$ cat config.mk
export PLATFORM = ihp-sg13g2
export DESIGN_NAME = imem_loader
export DESIGN_NICKNAME = d
export VERILOG_FILES = /design/src/rtl/imem_loader.sv
export SDC_FILE = /design/constraint.sdc
export NUM_CORES = 1
export LEC_CHECK = 0
export BUFFER_PORTS_ARGS = -buffer_cell sg13g2_buf_2
export CAP_MARGIN = 10
export CORE_UTILIZATION = 36
export CTS_CLUSTER_DIAMETER = 200
export DETAILED_ROUTE_END_ITERATION = 12
export PLACE_DENSITY_LB_ADDON = 0.2
export REMOVE_ABC_BUFFERS = 1
export SYNTH_ARGS = -nofsm -noshare
export SYNTH_HDL_FRONTEND = slang
export SYNTH_SLANG_ARGS = --single-unit
$ cat constraint.sdc
create_clock -name CLK -period 4.2 [get_ports CLK]
set_clock_uncertainty 0.05 [all_clocks]
set_input_delay 0 -clock CLK [delete_from_list [all_inputs] [get_ports CLK]]
set_output_delay 0 -clock CLK [all_outputs]
set_load 0.05 [all_outputs]
$ cat src/rtl/imem_loader.sv
// Instruction-memory loader: assembles little-endian 32-bit words from a
// byte stream, writes them to consecutive addresses from 0, and holds the
// processor core in reset until the whole program has been written.
module imem_loader #(
    parameter int unsigned DATA_WIDTH = 32,
    parameter int unsigned ADDR_WIDTH = 6
) (
    input  logic                  CLK,
    input  logic                  RST,
    input  logic                  start,
    input  logic                  byte_valid,
    input  logic [7:0]            byte_data,
    output logic                  byte_ready,
    output logic                  wr_en,
    output logic [ADDR_WIDTH-1:0] wr_addr,
    output logic [DATA_WIDTH-1:0] wr_data,
    output logic                  core_hold,
    output logic                  done,
    output logic                  error,
    output logic [ADDR_WIDTH:0]   word_count
);

    localparam int unsigned Depth = 2 ** ADDR_WIDTH;
    // Wide enough for N = 256 and for word_count, whichever is larger.
    localparam int unsigned NW = (ADDR_WIDTH + 1 > 9) ? ADDR_WIDTH + 1 : 9;

    typedef enum logic [2:0] {
        StIdle,
        StHdr,
        StData,
        StWrite,
        StDone,
        StErr
    } state_e;

    state_e                state_q, state_d;
    logic [ADDR_WIDTH-1:0] wr_addr_q, wr_addr_d;
    logic [DATA_WIDTH-1:0] wr_data_q, wr_data_d;
    logic [ADDR_WIDTH:0]   word_count_q, word_count_d;
    logic [NW-1:0]         n_q, n_d;
    logic [1:0]            byte_idx_q, byte_idx_d;

    logic          xfer;
    logic [NW-1:0] hdr_n;
    logic          too_many;
    logic          last_word;

    // Handshake and state-decoded status outputs.
    always_comb begin
        byte_ready = (state_q == StHdr) || (state_q == StData);
        wr_en      = (state_q == StWrite);
        done       = (state_q == StDone);
        error      = (state_q == StErr);
        core_hold  = (state_q != StDone);
        wr_addr    = wr_addr_q;
        wr_data    = wr_data_q;
        word_count = word_count_q;
        xfer       = byte_valid && byte_ready;
        hdr_n      = NW'(byte_data) + NW'(1);
        too_many   = (32'(hdr_n) > Depth);
        last_word  = ((NW'(word_count_q) + NW'(1)) == n_q);
    end

    // Next-state logic for the load sequencer and its datapath registers.
    always_comb begin
        state_d      = state_q;
        wr_addr_d    = wr_addr_q;
        wr_data_d    = wr_data_q;
        word_count_d = word_count_q;
        n_d          = n_q;
        byte_idx_d   = byte_idx_q;

        unique case (state_q)
            StIdle: begin
                if (start) state_d = StHdr;
            end
            StHdr: begin
                if (xfer) begin
                    n_d = hdr_n;
                    if (too_many) begin
                        state_d = StErr;
                    end else begin
                        state_d      = StData;
                        wr_addr_d    = '0;
                        word_count_d = '0;
                        byte_idx_d   = '0;
                    end
                end
            end
            StData: begin
                if (xfer) begin
                    wr_data_d[8*byte_idx_q +: 8] = byte_data;
                    byte_idx_d                   = byte_idx_q + 2'd1;
                    if (byte_idx_q == 2'd3) state_d = StWrite;
                end
            end
            StWrite: begin
                word_count_d = word_count_q + 1'b1;
                // The final address is left in place so it never wraps.
                if (last_word) begin
                    state_d = StDone;
                end else begin
                    wr_addr_d = wr_addr_q + 1'b1;
                    state_d   = StData;
                end
            end
            StDone, StErr: begin
                if (start) state_d = StHdr;
            end
            default: state_d = StIdle;
        endcase
    end

    // State and datapath registers with synchronous reset.
    always_ff @(posedge CLK) begin
        if (RST) begin
            state_q      <= StIdle;
            wr_addr_q    <= '0;
            wr_data_q    <= '0;
            word_count_q <= '0;
            n_q          <= '0;
            byte_idx_q   <= '0;
        end else begin
            state_q      <= state_d;
            wr_addr_q    <= wr_addr_d;
            wr_data_q    <= wr_data_d;
            word_count_q <= word_count_d;
            n_q          <= n_d;
            byte_idx_q   <= byte_idx_d;
        end
    end

endmodule

## Yosys cells after proc, flatten, opt, wreduce, memory -nomap -nowiden

Index checks and enable logic that the tools add are counted.
Widths: inputs -> output; s select.

| cells by class | value |
|---|---|
| reductions and logical operators | 12 |
| order comparisons | 1 |
| shifts and indexed selects | 2 |
| multipliers | 0 |
| bitwise logic cells | 0 |
| equal/unequal tests | 14 |
| mux-type cells | 19 |
| divide/modulo/power cells | 0 |
| add/subtract/negate cells | 6 |

Operator list:

| cell | number |
|---|---|
| $neg 5->34 | 1 |
| $shift 8x34->32 const A | 1 |
| $shiftx 8x34->32 | 1 |
| $bwmux 32 | 1 |
| $mux 3 | 6 |
| $mux 6 | 3 |
| $mux 7 | 2 |
| $pmux 7 s2 | 1 |
| $pmux 3 s4 | 1 |
| $pmux 6 s2 | 1 |
| $reduce_and 4->1 | 3 |
| $add 8x1->9 const B | 1 |
| $eq 8x9->1 | 1 |
| $gt 9x7->1 const B | 1 |
| $add 7x1->8 const B | 1 |
| $ne 2x2->1 const B | 4 |
| $add 7x1->7 const B | 1 |
| $add 6x1->6 const B | 1 |
| $eq 3x2->1 const B | 2 |
| $eq 3x3->1 const B | 2 |
| $mux 2 | 3 |
| $ne 2x1->1 const B | 2 |
| $pmux 2 s2 | 1 |
| $reduce_and 2->1 | 2 |
| 10 further kinds | 11 |

| storage, ports and cells | value |
|---|---|
| logic and storage cells | 60 |
| memory bits (writable) | 0 |
| output and inout bits | 50 |
| input port bits | 12 |
| bits in read-only memories | 0 |
| latch bits | 0 |
| flip-flop bits (word level) | 59 |
| memories kept | 0 |

## Longest topological paths before layout

Gate-level depths: netlist of the first run.

| depth | value |
|---|---|
| word-level depth | 5 |
| gate-level depth with buffers | 9 |
| gate-level depth less buffers | 7 |

## Worst setup path after synthesis of the first run

No wires, ideal clock.

| path | value |
|---|---|
| path type | reg2reg |
| start point | reg word_count_q[2] (netlist: word_count[2]) |
| end point | reg wr_addr_q[4] (netlist: wr_addr[4]) |
| required time | 4025 ps |
| data arrival time | 1444 ps |
| setup time | 125 ps |
| period minus slack after synthesis | 1619 ps |
| stages on the path, launching flop included | 8 |
| path slack | 2581 ps |
| path buffers | 0 |
| cell sequence | dfrbpq_1 and4_1 nand2_1 xnor2_1 nand3_1 o21ai_1 mux2_1 a21oi_2 |

| between the ends | value |
|---|---|
| longest elaborated chain between the ends | 4 |

Ends and longest elaborated chain:

| item | RTL line | RTL |
|---|---|---|
| from (decl) | 39 | `logic [ADDR_WIDTH:0] word_count_q, word_count_d;` |
| from (signal assigned) | 127 | `word_count_q <= word_count_d;` |
| $add 7x1->8 | 61 | `last_word = ((NW'(word_count_q) + NW'(1)) == n_q);` |
| $eq 8x9->1 | 61 |  |
| $ne 2x2->1 (no source line) | n/a |  |
| $reduce_and 4->1 (no source line) | n/a |  |
| to (signal assigned) | 125 | `wr_addr_q <= wr_addr_d;` |
| to (decl) | 37 | `logic [ADDR_WIDTH-1:0] wr_addr_q, wr_addr_d;` |

No other way between the ends.
A chain may end at the register's enable or synchronous reset.

## Worst setup path in the final report of the first run

| path | value |
|---|---|
| start point | reg word_count_q[0] (netlist: word_count[0]) |
| end point | reg wr_addr_q[4] (netlist: wr_addr[4]) |

Same word-level chain as after synthesis.

==> results of run 1 <==
[power by group]
part | internal (W) | switching [W]
Combinational | 0.0000499 | 0.0000951
Clock | 0.000290 | 0.000167
Sequential | 0.000786 | 0.0000106
Total | 0.00113 | 0.000273
[logic make-up (layout without fill, tap and decap cells)]
kind of cell	count (synthesis)	count (layout)	share of synthesized area (%)
XOR/XNOR	15	15	3.760
multiplexers	13	13	4.073
flip-flops	59	59	49.91
AND/OR/NAND/NOR	173	173	25.03
AO/OA/AOI/OAI	79	79	13.06
other	1	59	0.1253
buffers and inverters	30	130	4.042
[cells in the final DEF (no fill, tap or decap), types with 3 or more instances in the layout]
cell | synthesis | layout
o21ai_1 | 23 | 23
tiehi | 1 | 59
xnor2_1 | 8 | 8
inv_1 | 10 | 15
nor2b_1 | 11 | 11
nand4_1 | 7 | 7
nand2_1 | 70 | 70
a21o_1 | 3 | 3
xor2_1 | 7 | 7
buf_2 | 3 | 61
dlygate4sd3_1 | 0 | 12
buf_8 | 0 | 16
nor3_1 | 5 | 5
mux2_1 | 13 | 13
nand2b_1 | 16 | 16
and2_1 | 5 | 5
nor2_1 | 37 | 37
a22oi_1 | 7 | 7
nand3b_1 | 3 | 3
a21oi_1 | 43 | 43
nand3_1 | 8 | 8
dfrbpq_1 | 59 | 59
buf_1 | 11 | 23
[critical path, cell delays in order (launching register included)]
cell,delay [ps]
dfrbpq_1,200
buf_1,150
and4_1,220
nand2_1,130
xnor2_1,120
nand3_1,220
o21ai_1,200
mux2_1,210
a21oi_2,50
[per-layer routing]
layer	part of all wire, %	vias to the layer above	wire [um]	global-route usage (%)
Metal2	53	1239	6077	14.59
Metal4	0.85	2	98	0
Metal1	-	1548	-	-
Metal3	46	29	5295	10.37
Metal5	0.044	-	5	0
[state kept, by name (all words and copies together), names as in the netlist]
name / flops
word_count: 7
n_q: 9
state_q: 3
wr_addr: 6
wr_data: 32
byte_idx_q: 2
[area by class of cell]
cell class	instances	area [um^2]	area share, %
Clock buffer	17	391.9	5.308
Clock inverter	5	27.22	0.3686
Inverter	12	68.95	0.9339
Multi-Input combinational cell	280	2660	36.03
Sequential cell	59	2890	39.15
Tie cell	59	428.2	5.800
Timing Repair Buffer	96	916.3	12.41
[through the flow]
step	power [W]	util, %	cells
3_3_place_gp	0.0009398	42.98	494
5_1_grt	0.001456	46.88	528
6_report	0.001399	46.88	528
2_1_floorplan	0.0008935	-	410
4_1_cts	0.001413	46.88	528
3_5_place_dp	0.0009417	42.98	494
[worst min-delay path by stage]
| stage | cells after the start | slack, ps | startpoint | to |
|---|---|---|---|---|
| final | 3 | 150 | RST | wr_data[3] |
| after global routing | 3 | 130 | RST | wr_data[3] |
| after CTS | 3 | 140 | RST | wr_data[5] |
| after detailed placement | 2 | 130 | RST | wr_data[4] |
| after global placement | 2 | 120 | RST | wr_data[5] |
| after floorplan | 1 | -0.1 | RST | wr_addr[4] |
[what timing repair did]
item,CTS,global route
setup buffers,0,0
hold buffers,12,0
hold endpoints to repair,46,0
setup endpoints to repair,0,0
==> flow_metrics.env, run 1 <==
export IMPL_status="complete, but fails checks"
export IMPL_violations="max-fanout violations"
export IMPL_yosysMostFrequentCell="nand2_1"
export IMPL_drv_fanout=1
export IMPL_ir_drop_uv=2360
export IMPL_drv_slew=0
export IMPL_tns_ps=0
export IMPL_h_tree_depth=4
export IMPL_synth_cells=370
export IMPL_post_drt_wl_per_cell_um=21.73
export IMPL_setup_ws_ps=2513
export IMPL_drc=0
export IMPL_nets=537
export IMPL_syn_area_per_cell_um2=15.65
export IMPL_grt_max_degree=17
export IMPL_gp_congestion=0.4909
export IMPL_placed_area_um2=6768
export IMPL_cellLeakagePower_nw=553.0
export IMPL_antennaDiodeCount=0
export IMPL_hold_worst_slack_ps=149.8
export IMPL_crit_type="reg2reg"
export IMPL_rr_worst_depth=8
export IMPL_yosys_top_cells_count="70 x nand2_1, 59 x dfrbpq_1, 43 x a21oi_1, 37 x nor2_1, 23 x o21ai_1"
export IMPL_endpoint="wr_addr[4]"
export IMPL_clk_path_buf_depth=2
export IMPL_worstMarginPinSlew_ps=492.8
export IMPL_seq_area_frac_synth_pct=49.91
export IMPL_power_density_nw_per_um2=189.5
export IMPL_drt_wl_total_mm=11.48
export IMPL_fillCellCount=966
export IMPL_grt_first_pass_wirelength_mm=18.22
export IMPL_antenna_found_initial=0
export IMPL_r2r_slack_ps=2510
export IMPL_post_place_ws_ps=2553
export IMPL_max_freq_mhz=592.8
export IMPL_yosysWarnings=1
export IMPL_taps=0
export IMPL_r2r_end="wr_addr[4]"
export IMPL_synthesis_area_um2=5792
export IMPL_period_share_pct=40.16
export IMPL_final_antenna_net_count=0
export IMPL_synth_area_leader_cell="dfrbpq_1"
export IMPL_num_vias=2818
export IMPL_die_y_um=161.8
export IMPL_synth_ff_latch_count=59
export IMPL_die_area_um2=26190
export IMPL_required_ps=4350
export IMPL_dp_hpwl_mm=8.761
export IMPL_maxCapViolCount=0
export IMPL_grt_pass1_vias=2909
export IMPL_cts_made_buffers=17
export IMPL_relSlewSlack_pct=80.35
export IMPL_row_count=33
export IMPL_cts_resized=0
export IMPL_synth_top_cell_area_share_pct=49.91
export IMPL_synth_area_leaders="dfrbpq_1 50%, nand2_1 8.8%, a21oi_1 6.7%"
export IMPL_post_route_cell_area_um2=7383
export IMPL_drtPass1Iterations=4
export IMPL_hold_class="in2reg"
export IMPL_grtUsageTotal_pct=6.126
export IMPL_setup_viol=0
export IMPL_yosys_most_used_dff="dfrbpq_1"
export IMPL_cts_sinks=59
export IMPL_area_growth_pct=27.47
export IMPL_insertion_delay_ps=330
export IMPL_initial_core_util_pct=36.78
export IMPL_layout_drive_gt1_share_pct=16.10
export IMPL_timing_final_hold_violations=0
export IMPL_tritoncts="built"
export IMPL_grt_ovfl_total=0
export IMPL_endpoint_kind="flop"
export IMPL_vias_per_cell=5.337
export IMPL_ioPinCount=62
export IMPL_dieWidth_um=161.8
export IMPL_crit_path_start="word_count[0]"
export IMPL_cp_arrival_ps=1840
export IMPL_worstReg2RegStart="word_count[0]"
export IMPL_clk_pin_slew_ps=30
export IMPL_crit_fanout=7
export IMPL_period_needed_ps=1687
export IMPL_drtIter0Drc=199
export IMPL_synthDistinctLibCells=34
export IMPL_core_area_um2=15750
export IMPL_port_buffers=61
export IMPL_rsz0062_at_grt="false"
export IMPL_cts_root_buf="buf_4"
export IMPL_start_kind="flop"
Note: power is estimated with default switching activity, not from simulation.
==> inputs of run 2 (changes only) <==
- ABC_AREA: unset -> 1
- clock period: 4.2 -> 1.38 ns (I/O delays scaled with it)
==> run 2 against run 1 <==
- first-iteration DRC count is 44% lower
- cell area increased by 3.1%
- utilization is 3.9 points higher
- the run ends with max-fanout violations, negative setup slack unresolved
- combinational power grew to 8.3 times the previous value
- sequential cell count did not move
- sequential share of layout area down 1.1 points
- critical endpoint is now wr_addr[5]
- area after synthesis decreased by 3.8%
==> flow_metrics.env, run 2 <==
export IMPL_gp_congestion=0.5014
export IMPL_dp_hpwl_mm=8.494
export IMPL_synth_xor_area_share_pct=2.084
export IMPL_rsz0062_at_grt="true"
export IMPL_ir_drop_uv=10240
export IMPL_hold_class="in2reg"
export IMPL_setup_ws_ps=-110.3
export IMPL_largest_reg_flops=32
export IMPL_port_buffers=61
export IMPL_post_drt_wl_per_cell_um=19.21
export IMPL_placed_area_um2=6789
export IMPL_synth_area_leader_cell="dfrbpq_1"
export IMPL_row_count=32
export IMPL_synth_cells=385
export IMPL_drtPass1Iterations=4
export IMPL_nets=598
export IMPL_layout_drive_gt1_share_pct=19.69
export IMPL_antenna_found_initial=0
export IMPL_drv_fanout=1
export IMPL_tritoncts="built"
export IMPL_die_area_um2=25410
export IMPL_seqPwrFrac_pct=50.9
export IMPL_synthesis_area_um2=5572
export IMPL_endpoint_kind="flop"
export IMPL_crit_fanout=8
export IMPL_grt_ovfl_total=0
export IMPL_synth_area_leaders="dfrbpq_1 52%, a21oi_1 8.8%, o21ai_1 8.1%"
export IMPL_worstMarginPinSlew_ps=190.8
export IMPL_cts_made_buffers=17
export IMPL_status="complete, but fails checks"
export IMPL_yosys_most_used_dff="dfrbpq_1"
export IMPL_timing_final_hold_violations=0
export IMPL_violations="max-fanout violations, negative setup slack"
export IMPL_clk_path_buf_depth=2
export IMPL_initial_core_util_pct=37.20
export IMPL_grt_pass1_vias=2994
export IMPL_synth_compound_area_share_pct=17.97
export IMPL_synth_ff_latch_count=59
export IMPL_insertion_delay_ps=330
export IMPL_pwr_share_clk_pct=26.3
export IMPL_clk_pin_slew_ps=30
export IMPL_crit_type="reg2reg"
export IMPL_period_needed_ps=1490
export IMPL_die_y_um=159.4
export IMPL_combPwrFrac_pct=22.8
export IMPL_relSlewSlack_pct=92.39
export IMPL_required_ps=1540
export IMPL_h_tree_depth=4
export IMPL_cellLeakagePower_nw=490.8
export IMPL_core_area_um2=14980
export IMPL_cp_arrival_ps=1650
export IMPL_taps=0
export IMPL_syn_area_per_cell_um2=14.47
export IMPL_internal_power_w=0.003904
export IMPL_drtIter0Drc=112
export IMPL_dieWidth_um=159.4
export IMPL_yosys_area_share_simple_pct=19.31
export IMPL_layout_cells_non_filler=589
export IMPL_final_cell_mix="66 x inv_1, 66 x buf_2, 59 x tiehi, 57 x buf_1, 56 x dfrbpq_1"
export IMPL_synthDistinctLibCells=23
export IMPL_grt_max_degree=17
export IMPL_drt_wl_total_mm=11.32
export IMPL_antennaDiodeCount=0
export IMPL_maxCapViolCount=0
export IMPL_yosys_top_cells_count="64 x inv_1, 59 x dfrbpq_1, 54 x a21oi_1, 50 x nand2_1, 50 x o21ai_1"
export IMPL_yosysMostFrequentCell="inv_1"
export IMPL_start_kind="flop"
export IMPL_sw_frac_of_total_pct=25.91
export IMPL_area_growth_pct=36.57
export IMPL_period_share_pct=108.0
export IMPL_vias_per_cell=4.959
export IMPL_synth_top_cell_area_share_pct=51.87
export IMPL_post_route_cell_area_um2=7610
export IMPL_synth_comb_area_leader="simple AND/OR/NAND/NOR gates"
export IMPL_power_density_nw_per_um2=692.5
export IMPL_placedCellCount=537
export IMPL_drv_slew=0
export IMPL_grtUsageTotal_pct=6.209
export IMPL_grt_first_pass_wirelength_mm=18.10
export IMPL_cts_root_buf="buf_4"
export IMPL_setup_viol=6
export IMPL_max_freq_mhz=671.0
export IMPL_ioPinCount=62
export IMPL_muxShareOfSynthArea_pct=0
export IMPL_cts_sinks=59
export IMPL_num_vias=2921
export IMPL_switchingPower_w=0.001365
export IMPL_seq_area_frac_synth_pct=51.87
export IMPL_yosysWarnings=1
export IMPL_drc=0
export IMPL_final_antenna_net_count=0
-- run 2: changes by cell type after synthesis, moves of 9 or more --
cell,before,now
a21oi_1,43,54
inv_1,10,64
mux2_1,13,0
nand2_1,70,50
nand2b_1,16,7
nand3_1,8,23
nor2_1,37,20
o21ai_1,23,50
-- run 2: through the flow --
step           hold slack, ps  worst slack (ps)  util, %  TNS (ps)  power, W
2_1_floorplan           2.717            -328.7        -     -4106  0.003468
3_3_place_gp            145.2            -5.305    45.32    -14.75  0.003798
3_5_place_dp            160.6            -67.86    45.32    -321.6  0.003814
4_1_cts                 10.24            -15.46    49.83    -48.17  0.005261
5_1_grt                 53.36            -196.6    50.80     -1198  0.005545
6_report                20.29            -110.3    50.80    -575.0  0.005270
-- run 2: cell type report --
type	instances	area, um^2
Sequential cell	59	2896
Multi-Input combinational cell	245	2232
Inverter	64	353.8
Fill cell	924	7370
Tie cell	59	428.2
Clock inverter	5	27.22
Timing Repair Buffer	140	1281
Clock buffer	17	391.9
-- run 2: timing repair --
item	4_1_cts	5_1_grt
hold buffers	12	0
setup endpoints to repair	9	41
cloned	0	0
hold endpoints to repair	52	0
gates resized for setup	4	16
setup buffers	6	12
pin swaps	8	8
-- run 2: path summary, 6_finish.rpt --
kind	cells past startpoint	from	slack [ps]	endpoint
max	11	word_count[0]	-110	wr_addr[5]
min reg2reg	2	wr_data[8]	240	wr_data[8]
max reg2reg	11	word_count[0]	-110	wr_addr[5]
min	5	byte_data[7]	20	byte_idx_q[0]
-- run 2: cell families after synthesis --
group           after synthesis
flops                        59
xor+xnor                      8
compound gates              108
simple gates                129
other cells                   1
buf+inv                      80
-- run 2: power groups by stage --
stage          clock network, W  logic (W)  registers [W]
4_1_cts                 0.00143    0.00115        0.00268
3_3_place_gp                  0    0.00110        0.00270
2_1_floorplan                 0   0.000625        0.00284
3_5_place_dp                  0    0.00111        0.00271
5_1_grt                 0.00151    0.00134        0.00270
6_report                0.00138    0.00120        0.00268
-- run 2: critical path: stages, from the launching register on --
cell      delay, ps
dfrbpq_2        230
nand2_2          80
nor3_2          150
nand3_1         210
nand3_1         120
nand2_2          70
nor2_2           50
nand3_1         140
buf_4           120
nand3_1          40
nand2_1          50
nor2b_1          50
-- run 2: layer usage --
| metal | share of wire [%] | wire (um) | vias to the layer above | global-route usage [%] |
|---|---|---|---|---|
| Metal5 | 0.018 | 2 | - | 0 |
| Metal4 | 0.89 | 101 | 2 | 0 |
| Metal3 | 45 | 5133 | 21 | 10.23 |
| Metal2 | 54 | 6078 | 1259 | 15.17 |
| Metal1 | - | - | 1639 | - |
==> inputs of run 3 (changes only) <==
- CORE_ASPECT_RATIO: unset -> 2
- CORE_UTILIZATION: 36 -> 40
- clock period: 1.38 -> 1.83 ns (I/O delays scaled with it)
==> run 3 against run 2 <==
- critical path depth shrank 3
- clock power grew 30%
- register-to-register slack gained 370 ps
- critical endpoint is now wr_data[8]
- final cell count shrank 7.5%
- global-route usage grew 0.60 points
- the flow finishes with violations (max-fanout violations)
- cell area shrank 0.86%
- non-clock buffer count shrank 44
- first-iteration DRC count grew 19%
- die area shrank 5.9%
==> flow_metrics.env, run 3 (synthesized netlist as in run 2, its figures left out) <==
export IMPL_status="complete, but fails checks"
export IMPL_violations="max-fanout violations"
export IMPL_drtPass1Iterations=4
export IMPL_initial_core_util_pct=41.28
export IMPL_cts_resized=0
export IMPL_seqPwrFrac_pct=43.6
export IMPL_cts_root_buf="buf_8"
export IMPL_internal_power_w=0.003538
export IMPL_final_common_cell="inv_1"
export IMPL_crit_type="reg2reg"
export IMPL_grt_first_pass_wirelength_mm=17.68
export IMPL_cp_arrival_ps=1690
export IMPL_insertion_delay_ps=300
export IMPL_setup_viol=0
export IMPL_grt_max_degree=17
export IMPL_r2r_end="wr_data[8]"
export IMPL_timing_final_hold_violations=0
export IMPL_crit_fanout=8
export IMPL_worstMarginPinSlew_ps=312.9
export IMPL_drv_fanout=1
export IMPL_pwr_share_clk_pct=38.7
export IMPL_core_area_um2=13500
export IMPL_antenna_found_initial=0
export IMPL_drt_wl_total_mm=11.04
export IMPL_tns_ps=0
export IMPL_relSlewSlack_pct=87.52
export IMPL_taps=0
export IMPL_largest_reg_flops=32
export IMPL_tritoncts="built"
export IMPL_area_growth_pct=35.40
export IMPL_rsz0062_at_grt="false"
export IMPL_period_share_pct=85.77
export IMPL_slowest_stage="nand3_1"
export IMPL_h_tree_depth=4
export IMPL_power_density_nw_per_um2=616.3
export IMPL_antennaDiodeCount=0
export IMPL_ioPinCount=62
export IMPL_grt_pass1_vias=2844
export IMPL_ff_latch_area_um2=2890
export IMPL_clk_path_buf_depth=2
export IMPL_post_cts_setup_buffers=0
export IMPL_dp_hpwl_mm=8.754
export IMPL_combPwrFrac_pct=17.7
export IMPL_drc=0
export IMPL_critPathTopFamily="simple AND/OR/NAND/NOR gates"
export IMPL_gp_congestion=0.4818
export IMPL_rr_worst_depth=8
export IMPL_start_kind="flop"
export IMPL_required_ps=1950
export IMPL_power_w=0.004650
export IMPL_drv_slew=0
export IMPL_crit_path_start="state_q[1]"
export IMPL_die_area_um2=23920
export IMPL_endpoint="wr_data[8]"
export IMPL_sw_frac_of_total_pct=23.90
export IMPL_cts_made_buffers=17
export IMPL_vias_per_cell=4.950
export IMPL_crit_cells=8
export IMPL_clk_pin_slew_ps=30
export IMPL_cp_cell_sequence="inv_1 -> nor3_1 -> inv_1 -> nor2_1 -> nand3_1 -> buf_4 -> o21ai_1 -> a21oi_1"
export IMPL_nets=554
export IMPL_ir_drop_uv=6245
export IMPL_period_needed_ps=1570
export IMPL_grt_ovfl_total=0
export IMPL_critical_path_max_stage_delay_ps=330
export IMPL_row_count=43
export IMPL_final_cell_mix="69 x inv_1, 62 x buf_2, 59 x dfrbpq_1, 59 x tiehi, 54 x a21oi_1"
export IMPL_multi_input_area_um2=2194
export IMPL_maxCapViolCount=0
export IMPL_switchingPower_w=0.001111
export IMPL_cellLeakagePower_nw=411.5
export IMPL_cpMostUsedCell="inv_1"
export IMPL_max_freq_mhz=637.1
export IMPL_hold_depth=5
export IMPL_worst_path_buf_inv=3
export IMPL_cts_sinks=59
export IMPL_r2r_slack_ps=260
export IMPL_hold_class="in2reg"
export IMPL_fillCellCount=793
export IMPL_num_vias=2698
export IMPL_drtIter0Drc=133
export IMPL_endpoint_kind="flop"
export IMPL_dieWidth_um=118.5
export IMPL_port_buffers=61
export IMPL_worstReg2RegStart="state_q[1]"
export IMPL_layout_drive_gt1_share_pct=17.06
export IMPL_final_antenna_net_count=0
export IMPL_post_drt_wl_per_cell_um=20.25
export IMPL_grtUsageTotal_pct=6.813
export IMPL_die_y_um=201.9
==> run 3: changes by cell type in the layout (fill, tap and decap cells not counted), sizes merged <==
cell	before	now
buf	145	103
dlygate4sd3	12	10
==> run 3: what timing repair did <==
item	CTS	global route
hold endpoints to repair	47	0
endpoints found under the setup margin	0	0
hold buffers	10	0
==> run 3: power by group through the flow <==
stage | clock network (W) | registers, W | logic, W
floorplan | 0 | 0.00214 | 0.000471
global placement | 0 | 0.00204 | 0.000802
detailed placement | 0 | 0.00205 | 0.000810
CTS | 0.00184 | 0.00203 | 0.000830
global route | 0.00189 | 0.00204 | 0.000909
finish | 0.00180 | 0.00203 | 0.000821
==> run 3: worst min-delay path by stage <==
stage / from / to / slack, ps
floorplan: RST / n_q[7] / 3
global placement: RST / word_count[2] / 110
detailed placement: RST / word_count[2] / 120
CTS: start / state_q[2] / 30
global route: start / state_q[2] / 30
finish: start / state_q[2] / 30
==> run 3: layer usage <==
metal   global-route usage (%)  wire length (um)  up-vias  part of all wire, %
Metal1                       -                 -     1554                    -
Metal2                   20.11              7200     1132                   65
Metal3                   8.443              3777       12                   34
Metal4                       0                60        0                 0.54
Metal5                       0                 0        -                    0
==> run 3: metrics by stage <==
stage | hold slack [ps] | cells | cell area (um^2) | utilization [%] | setup slack (ps)
detailed placement | 116.5 | 513 | 6604 | 48.93 | 251.8
finish | 31.77 | 545 | 7544 | 55.89 | 260.4
global route | 33.75 | 545 | 7544 | 55.89 | 58.99
CTS | 28.82 | 545 | 7544 | 55.89 | 242.9
global placement | 111.8 | 513 | 6604 | 48.93 | 272.7
floorplan | 2.717 | 427 | 5861 | - | 121.3
==> run 3: worst reg2reg max path, stage delays in order (launching register included) <==
cell and delay [ps]:
dfrbpq_1 220, inv_1 90, nor3_1 170, inv_1 80
nor2_1 170, nand3_1 330, buf_4 190, o21ai_1 110
a21oi_1 50
==> run 3: layout make-up <==
cell class                      count  share of cell area [%]
Sequential cell                    59                   38.31
Tie cell                           59                   5.676
Multi-Input combinational cell    245                   29.08
Timing Repair Buffer               96                   12.03
Clock buffer                       17                   9.933
Clock inverter                      5                  0.3608
Inverter                           64                   4.618
